`config.mk`:
```
export PLATFORM = asap7
export DESIGN_NAME = alu_seq
export DESIGN_NICKNAME = d
export VERILOG_FILES = /design/src/rtl/alu_seq.sv
export SDC_FILE = /design/constraint.sdc
export NUM_CORES = 1
export LEC_CHECK = 0
export BUFFER_PORTS_ARGS = -buffer_cell BUFx2_ASAP7_75t_R
export CORE_AREA = 0.8 0.8 12.3 21
export CORNER = WC
export DETAILED_ROUTE_END_ITERATION = 12
export DIE_AREA = 0 0 13.1 21.8
export GPL_ROUTABILITY_DRIVEN = 0
export PLACE_DENSITY_LB_ADDON = 0.3
export SLEW_MARGIN = 20
export SYNTH_ARGS = -nofsm -noshare
export SYNTH_HDL_FRONTEND = slang
export SYNTH_SLANG_ARGS = --single-unit
```
`constraint.sdc`:
```
# times in ps, capacitances in fF
create_clock -name clk -period 1045 [get_ports clk]
set_input_delay 209 -clock clk [delete_from_list [all_inputs] [get_ports clk]]
set_output_delay 209 -clock clk [all_outputs]
set_load 2 [all_outputs]
```
`src/rtl/alu_seq.sv`:
```
// alu_seq -- registered, valid/ready ALU with carry/overflow/zero flags and an
// optional iterative shift-add multiplier.
//
// Build option: define ALU_MUL_EN to compile in the multi-cycle multiplier
// (MUL state, step counter, accumulator). Without it MUL is a 1-edge op that
// returns 0 with zero=1 and busy is tied low.
//
// Ports:
//   clk       in   rising-edge clock
//   rst_n     in   asynchronous active-low reset
//   in_valid  in   operands/op presented
//   in_ready  out  operation accepted this cycle if in_valid (combinational)
//   a, b      in   WIDTH-bit operands
//   op        in   4-bit operation code (OP_* below)
//   out_valid out  output registers hold an unconsumed result
//   out_ready in   consumer takes the result this cycle
//   out       out  WIDTH-bit result
//   flag      out  BEQ taken (a == b)
//   zero      out  result is zero
//   carry     out  ADD/SW/LW carry-out or SUB borrow
//   ovf       out  signed overflow for ADD/SUB
//   busy      out  multiply in progress
module alu_seq #(
  parameter int WIDTH = 16
) (
  input  logic             clk,
  input  logic             rst_n,
  input  logic             in_valid,
  output logic             in_ready,
  input  logic [WIDTH-1:0] a,
  input  logic [WIDTH-1:0] b,
  input  logic [3:0]       op,
  output logic             out_valid,
  input  logic             out_ready,
  output logic [WIDTH-1:0] out,
  output logic             flag,
  output logic             zero,
  output logic             carry,
  output logic             ovf,
  output logic             busy
);

  localparam logic [3:0] OP_ADD = 4'd0;
  localparam logic [3:0] OP_SUB = 4'd1;
  localparam logic [3:0] OP_AND = 4'd2;
  localparam logic [3:0] OP_XOR = 4'd3;
  localparam logic [3:0] OP_SLL = 4'd4;
  localparam logic [3:0] OP_SRL = 4'd5;
  localparam logic [3:0] OP_COM = 4'd6;
  localparam logic [3:0] OP_MUL = 4'd7;
  localparam logic [3:0] OP_SW  = 4'd8;
  localparam logic [3:0] OP_LW  = 4'd9;
  localparam logic [3:0] OP_BEQ = 4'd10;

  logic [WIDTH-1:0] out_q;
  logic             out_valid_q, flag_q, zero_q, carry_q, ovf_q;

  // Extra MSB captures carry-out of the add and borrow of the subtract.
  logic [WIDTH:0] sum, diff;
  assign sum  = {1'b0, a} + {1'b0, b};
  assign diff = {1'b0, a} - {1'b0, b};

  logic [WIDTH-1:0] res_d;
  logic             flag_d, zero_d, carry_d, ovf_d, known_op;

  always_comb begin
    res_d    = '0;
    flag_d   = 1'b0;
    carry_d  = 1'b0;
    ovf_d    = 1'b0;
    known_op = 1'b1;
    case (op)
      OP_ADD, OP_SW, OP_LW: begin
        res_d   = sum[WIDTH-1:0];
        carry_d = sum[WIDTH];
        ovf_d   = (a[WIDTH-1] == b[WIDTH-1]) && (sum[WIDTH-1] != a[WIDTH-1]);
      end
      OP_SUB: begin
        res_d   = diff[WIDTH-1:0];
        carry_d = diff[WIDTH];
        ovf_d   = (a[WIDTH-1] != b[WIDTH-1]) && (diff[WIDTH-1] != a[WIDTH-1]);
      end
      OP_AND: res_d = a & b;
      OP_XOR: res_d = a ^ b;
      // Shift amount is the full unsigned b, so b >= WIDTH yields 0.
      OP_SLL: res_d = a << b;
      OP_SRL: res_d = a >> b;
      OP_COM: res_d = {{(WIDTH-1){1'b0}}, (a <= b)};
      OP_BEQ: flag_d = (a == b);
      OP_MUL: res_d = '0;  // only reaches the outputs when the multiplier is not built
      default: known_op = 1'b0;
    endcase
    // Unknown codes report every flag low, including zero.
    zero_d = known_op && (res_d == '0);
  end

  logic accept, load_alu;
  assign accept = in_valid && in_ready;

`ifdef ALU_MUL_EN
  localparam int CW = $clog2(WIDTH + 1);

  typedef enum logic {S_IDLE, S_MUL} state_t;
  state_t           state_q;
  logic [CW-1:0]    cnt_q;
  logic [WIDTH-1:0] mcand_q, mplier_q, acc_q, acc_d;
  logic             mul_start, mul_last;

  assign in_ready  = (state_q == S_IDLE) && (!out_valid_q || out_ready);
  assign busy      = (state_q == S_MUL);
  assign mul_start = accept && (op == OP_MUL);
  assign load_alu  = accept && (op != OP_MUL);
  // Only the low WIDTH product bits are kept, so the accumulator stays WIDTH wide.
  assign acc_d     = acc_q + (mplier_q[0] ? mcand_q : '0);
  assign mul_last  = (state_q == S_MUL) && (cnt_q == CW'(WIDTH - 1));
`else
  assign in_ready = !out_valid_q || out_ready;
  assign busy     = 1'b0;
  assign load_alu = accept;
`endif

  always_ff @(posedge clk or negedge rst_n) begin
    if (!rst_n) begin
      out_q       <= '0;
      out_valid_q <= 1'b0;
      flag_q      <= 1'b0;
      zero_q      <= 1'b0;
      carry_q     <= 1'b0;
      ovf_q       <= 1'b0;
`ifdef ALU_MUL_EN
      state_q     <= S_IDLE;
      cnt_q       <= '0;
      mcand_q     <= '0;
      mplier_q    <= '0;
      acc_q       <= '0;
`endif
    end else begin
      if (load_alu) begin
        out_q       <= res_d;
        flag_q      <= flag_d;
        zero_q      <= zero_d;
        carry_q     <= carry_d;
        ovf_q       <= ovf_d;
        out_valid_q <= 1'b1;
      end
`ifdef ALU_MUL_EN
      else if (mul_last) begin
        out_q       <= acc_d;
        flag_q      <= 1'b0;
        zero_q      <= (acc_d == '0);
        carry_q     <= 1'b0;
        ovf_q       <= 1'b0;
        out_valid_q <= 1'b1;
      end
`endif
      else if (out_ready) begin
        out_valid_q <= 1'b0;
      end

`ifdef ALU_MUL_EN
      case (state_q)
        S_IDLE: begin
          if (mul_start) begin
            mcand_q  <= a;
            mplier_q <= b;
            acc_q    <= '0;
            cnt_q    <= '0;
            state_q  <= S_MUL;
          end
        end
        S_MUL: begin
          acc_q    <= acc_d;
          mcand_q  <= mcand_q << 1;
          mplier_q <= mplier_q >> 1;
          cnt_q    <= cnt_q + 1'b1;
          if (mul_last) state_q <= S_IDLE;
        end
        default: state_q <= S_IDLE;
      endcase
`endif
    end
  end

  assign out       = out_q;
  assign out_valid = out_valid_q;
  assign flag      = flag_q;
  assign zero      = zero_q;
  assign carry     = carry_q;
  assign ovf       = ovf_q;

endmodule

```
Word-level counts from Yosys, hierarchy flattened
Cells that the tools add are included.
{"block": "word_totals", "in_bits": 40, "out_inout_bits": 23, "register_bits": 21, "elab_cells": 46}
{"block": "classes", "n_shift": 2, "bitwise": 2, "reduce_logical": 11, "muxes": 7, "n_lt_le_gt_ge": 1, "n_eq_ne": 15, "addsub": 2}
{"operator": "$pmux 16 s7", "n": 1}
{"operator": "$add 16x16->17", "n": 1}
{"operator": "$sub 16x16->17", "n": 1}
{"operator": "$and 16x16->16", "n": 1}
{"operator": "$eq 16x16->1", "n": 1}
{"operator": "$eq 4x3->1 const B", "n": 4}
{"operator": "$le 16x16->1", "n": 1}
{"operator": "$logic_not 16->1", "n": 1}
{"operator": "$shl 16x16->16", "n": 1}
{"operator": "$shr 16x16->16", "n": 1}
{"operator": "$xor 16x16->16", "n": 1}
{"operator": "$eq 4x4->1 const B", "n": 3}
{"operator": "$reduce_or 11->1", "n": 1}
{"operator": "$eq 4x2->1 const B", "n": 2}
{"operator": "$eq 4x1->1 const B", "n": 1}
{"operator": "$logic_and 1x1->1", "n": 4}
{"operator": "$logic_not 4->1", "n": 1}
{"operator": "$mux 1", "n": 4}
{"operator": "$pmux 1 s2", "n": 2}
{"operator": "$ne 1x1->1", "n": 3}
{"operator": "$reduce_or 3->1", "n": 1}
{"operator": "$reduce_bool 2->1", "n": 1}
{"operator": "$eq 1x1->1", "n": 1}
{"operator": "$logic_not 1->1", "n": 1}
{"operator": "$logic_or 1x1->1", "n": 1}

Depth between registers and ports, before layout
{"block": "logic_depth", "word_depth": 5, "ltp_mapped": 16, "ltp_nobuf": 13}

Worst setup path before layout
No wires, ideal clock.
{"block": "synth_timing", "path_kind": "in2reg", "start": "input b[1]", "end": "register zero_q (netlist: zero)", "arrival_time_ps": 908.6, "path_stages": 16, "slack_ps": 103.4, "setup_time_ps": 33.0, "t_required_ps": 1012.0, "cell_sequence": "INVx1 -> BUFx2 -> BUFx2 -> FAx1 -> OA22x2 -> AO221x1 -> OA211x2 -> OR3x1 -> MAJx2 -> MAJx2 -> XNOR2x2 -> AO221x1 -> OR4x1 -> NOR3x1 -> AO32x1 -> BUFx3"}
{"block": "synth_via", "elab_chain_len": 4, "word_cells_on_any_way": 10, "cone_classes": "add/sub (2); order compare (1); shift (2); mux (1); bitwise (2); reduce/logical (2)"}
{"element": "from (decl)", "line_no": "31", "text": "input logic [WIDTH-1:0] b,"}
{"element": "$sub 16x16->17 (tied with other cells)", "line_no": "61", "text": "assign diff = {1'b0, a} - {1'b0, b};"}
{"element": "$pmux 16 s7 (*)", "line_no": "72", "text": "case (op)"}
{"element": "$logic_not 16->1 (*)", "line_no": "94", "text": "zero_d = known_op && (res_d == '0);"}
{"element": "$logic_and 1x1->1 (*)", "line_no": "94"}
{"element": "to (signal assigned)", "line_no": "141", "text": "zero_q <= zero_d;"}
{"element": "to (decl)", "line_no": "56", "text": "logic out_valid_q, flag_q, zero_q, carry_q, ovf_q;"}
Mark *: on every way between the ends. The rest lies on a longest branch, timed or not.
A chain may end at the register's enable or synchronous reset.

Final worst setup path
{"block": "layout_timing", "start": "input a[1]", "end": "register zero_q (netlist: zero)"}
{"block": "layout_via", "elab_chain_len": 4, "word_cells_on_any_way": 10, "cone_classes": "add/sub (2); order compare (1); shift (2); mux (1); bitwise (2); reduce/logical (2)"}
{"element": "from (decl)", "line_no": "30", "text": "input logic [WIDTH-1:0] a,"}
{"element": "$sub 16x16->17 (tied with other cells)", "line_no": "61"}
{"element": "$pmux 16 s7 (*)", "line_no": "72"}
{"element": "$logic_not 16->1 (*)", "line_no": "94"}
{"element": "$logic_and 1x1->1 (*)", "line_no": "94"}
Marks and branches as above.

==> results.py <==
metrics = {
    "layout": {
        "area_growth_pct": 6.84,
        "nNetsFinal": 792,
        "final_cell_area_sq_um": 83.8,
        "antennaDiodeCount": 0,
        "drive_above_1_share_pct": 42.1,
    },
    "die": {
        "start_util_pct": 34.3,
        "die_area_sq_um": 286,
        "ioPinCount": 63,
        "rows": 74,
        "die_h_um": 21.8,
        "core_area_sq_um": 229,
        "fp.dieW_um": 13.1,
    },
    "power": {
        "irDropWorstVdd_mv": 0.378,
        "leakagePower_nw": 846,
        "p_per_area_nw_per_um2": 1160,
    },
    "critical_path": {
        "r2r-end": "zero$_DFFE_PN0P_",
        "end_kind": "register",
        "crit_type": "input port to register",
        "worstPathCellList": "BUFx2, INVx1, FAx1, OA22x2, AO221x1, OA211x2, OR3x1, MAJx2, MAJx2, XNOR2x2, AO221x1, OR4x1, NOR3x1, AO32x1",
        "crit_arrival_ps": 888,
        "crit_path_start_kind": "input port",
        "slowest_stage": "OA211x2",
        "worstSetupEndpoint": "zero$_DFFE_PN0P_",
        "critPathMaxFanout": 9,
        "rr_startpoint": "out_valid$_DFFE_PN0P_",
        "cpPeakStageDelay_ps": 61,
        "r2r_cells": 10,
        "rrSetupSlack_ps": 529,
        "critPathRequiredTime_ps": 1091,
        "crit_path_start": "a[1]",
    },
    "timing": {
        "whs_ps": 83.8,
        "max_freq_mhz": 1190,
        "post-route-period-util_pct": 80.6,
        "worst_slew_pin_slew_ps": 233,
        "setup_violations": 0,
        "rsz0062_at_grt": "no",
        "layout_min_cycle_time_ps": 842,
        "skew_ps": 2.59,
        "relSlewSlack_pct": 27.0,
        "finalHoldViolCount": 0,
        "slew_violations": 0,
        "tns_ps": 0,
    },
    "grt": {
        "grt_pass1_vias": 6574,
        "grt-busiest-layer": "M3",
        "grt_use_m3_pct": 24.3,
        "grt_first_pass_wirelength_um": 3560,
        "use_m4_pct": 0.904,
        "gr-usage-m2_pct": 18.8,
        "grt_overflow_total": 0,
        "grt_start_max_net_pins": 76,
        "gr-usage-all-layers_pct": 9.93,
    },
    "route": {
        "first_iter_violations": 163,
        "ant_nets": 0,
        "dr.pass1.iters": 6,
        "routed_wl_um": 2400,
        "vias": 7271,
        "post-route-drc-count": 0,
        "viasPerCell": 8.11,
        "wl_per_cell_um": 2.67,
    },
    "synthesis": {
        "synthArstFlopShare_pct": 100,
        "synth_commonest_cells": "INVx1 (68), AO21x1 (63), BUFx2 (62)",
        "synthCells": 727,
        "yosysMostFrequentCell": "INVx1",
        "ys_warn_count": 1,
        "seq_area_frac_synth_pct": 10.1,
        "synth_top_area_share_pct": 10.1,
        "ys_ff_latch": 21,
        "avgSynthCellArea_sq_um": 0.108,
        "synth_cell_types": 43,
        "ys.flop_type": "DFFASRHQNx1",
        "synth.area.top_cells": "DFFASRHQNx1 (10%), OA211x2 (7.9%), AO21x1 (7.0%)",
        "syn_area_sq_um": 78.4,
        "yosysTopAreaCell": "DFFASRHQNx1",
    },
    "clocking": {
        "cts_tree": "done",
        "postCtsHoldBufs": 0,
        "clkTransAtPathRegs_ps": 33,
        "cts_buffers": 3,
        "clkSinkCount": 21,
        "cts_root_buffer": "BUFx4",
        "clock_latency_ps": 74,
        "cts_setup_buffers": 0,
        "htreeDepth": 1,
        "post_cts_resized": 0,
        "clockBufferDepth": 2,
    },
    "placement": {
        "dp_hpwl_um": 1940,
        "io_buffers": 61,
        "place_area_sq_um": 83.4,
    },
    "min_path": {
        "min_path_type": "register to register",
        "min_from": "out[0]$_DFFE_PN0P_",
    },
    "status": {
        "status": "finished clean",
    },
    "run": {
        "maxCapViolations": 0,
    },
}
-- through the flow --
stage	utilization, %	power, mW	setup WS, ps	cells
after floorplan	-	0.0757	103	747
after global placement	36.5	0.0872	127	893
after detailed placement	36.5	0.0873	122	893
after CTS	36.6	0.0974	206	897
after global routing	36.6	0.101	191	897
final	36.6	0.0973	203	897
-- logic make-up after synthesis --
| kind of cell | after synthesis | share of synthesized area (%) |
|---|---|---|
| AO/OA/AOI/OAI | 254 | 38.4 |
| XOR/XNOR | 29 | 5.93 |
| other | 2 | 0.112 |
| buffers and inverters | 139 | 10.6 |
| adder cells (fa/ha/maj) | 22 | 3.87 |
| AND/OR/NAND/NOR | 260 | 30.9 |
| flip-flops | 21 | 10.1 |
-- per-layer routing --
metal	vias to the layer above	routed length, um	share of wire, %
M6	2	0	0
M7	-	3	0.13
M5	2	106	4.4
M2	4027	739	31
M4	80	165	6.9
M3	445	1380	58
M1	2715	-	-
-- flip-flops by register name, indices dropped and copies added (netlist names) --
signal     cells
out           16
out_valid      1
carry          1
ovf            1
zero           1
flag           1
-- critical path: cells and delay by family --
kind	cells	cell delay, ps
AOI/OAI and AO/OA	5	255
and+or+nand+nor	3	137
buffers and inverters	2	95
xor gates and xnor gates	1	40
adders and majority gates	3	149
-- report_power, final --
| group | leakage (nW) | switching [mW] | internal [mW] | total, mW |
|---|---|---|---|---|
| registers | 51.1 | 0.00120 | 0.0190 | 0.0203 |
| logic | 789 | 0.0353 | 0.0309 | 0.0669 |
| clock network | 5.89 | 0.00533 | 0.00479 | 0.0101 |
| total | 846 | 0.0418 | 0.0547 | 0.0973 |
-- layout by cell type (no fill, tap or decap), types with 21 or more instances in the layout --
cell type    instances
INVx1               68
BUFx2               67
AO21x1              63
OA211x2             53
AND2x2              49
OA21x2              49
NAND2x1             47
OR3x1               43
OR4x1               32
AND3x1              26
XNOR2x2             22
DFFASRHQNx1         21
TIEHIx1             21
-- final cells by class --
| cell class | count | area [sq um] |
|---|---|---|
| clock buffer | 4 | 0.379 |
| fill | 1275 | 145 |
| inverter | 68 | 2.97 |
| multi-input combinational | 565 | 62.1 |
| sequential | 21 | 7.96 |
| tap | 148 | 4.32 |
| tie | 22 | 0.962 |
| timing repair buffer | 69 | 5.16 |
-- worst min-delay path by stage --
| stage | slack (ps) | to | cells past startpoint |
|---|---|---|---|
| 2_1_floorplan | 81 | out[0]$_DFFE_PN0P_ | 1 |
| 5_1_grt | 89 | out[0]$_DFFE_PN0P_ | 1 |
| 6_report | 84 | out[0]$_DFFE_PN0P_ | 1 |
| 4_1_cts | 85 | out[0]$_DFFE_PN0P_ | 1 |
| 3_3_place_gp | 85 | out[0]$_DFFE_PN0P_ | 1 |
| 3_5_place_dp | 86 | out[0]$_DFFE_PN0P_ | 1 |
(Power assumes the default switching activity.)
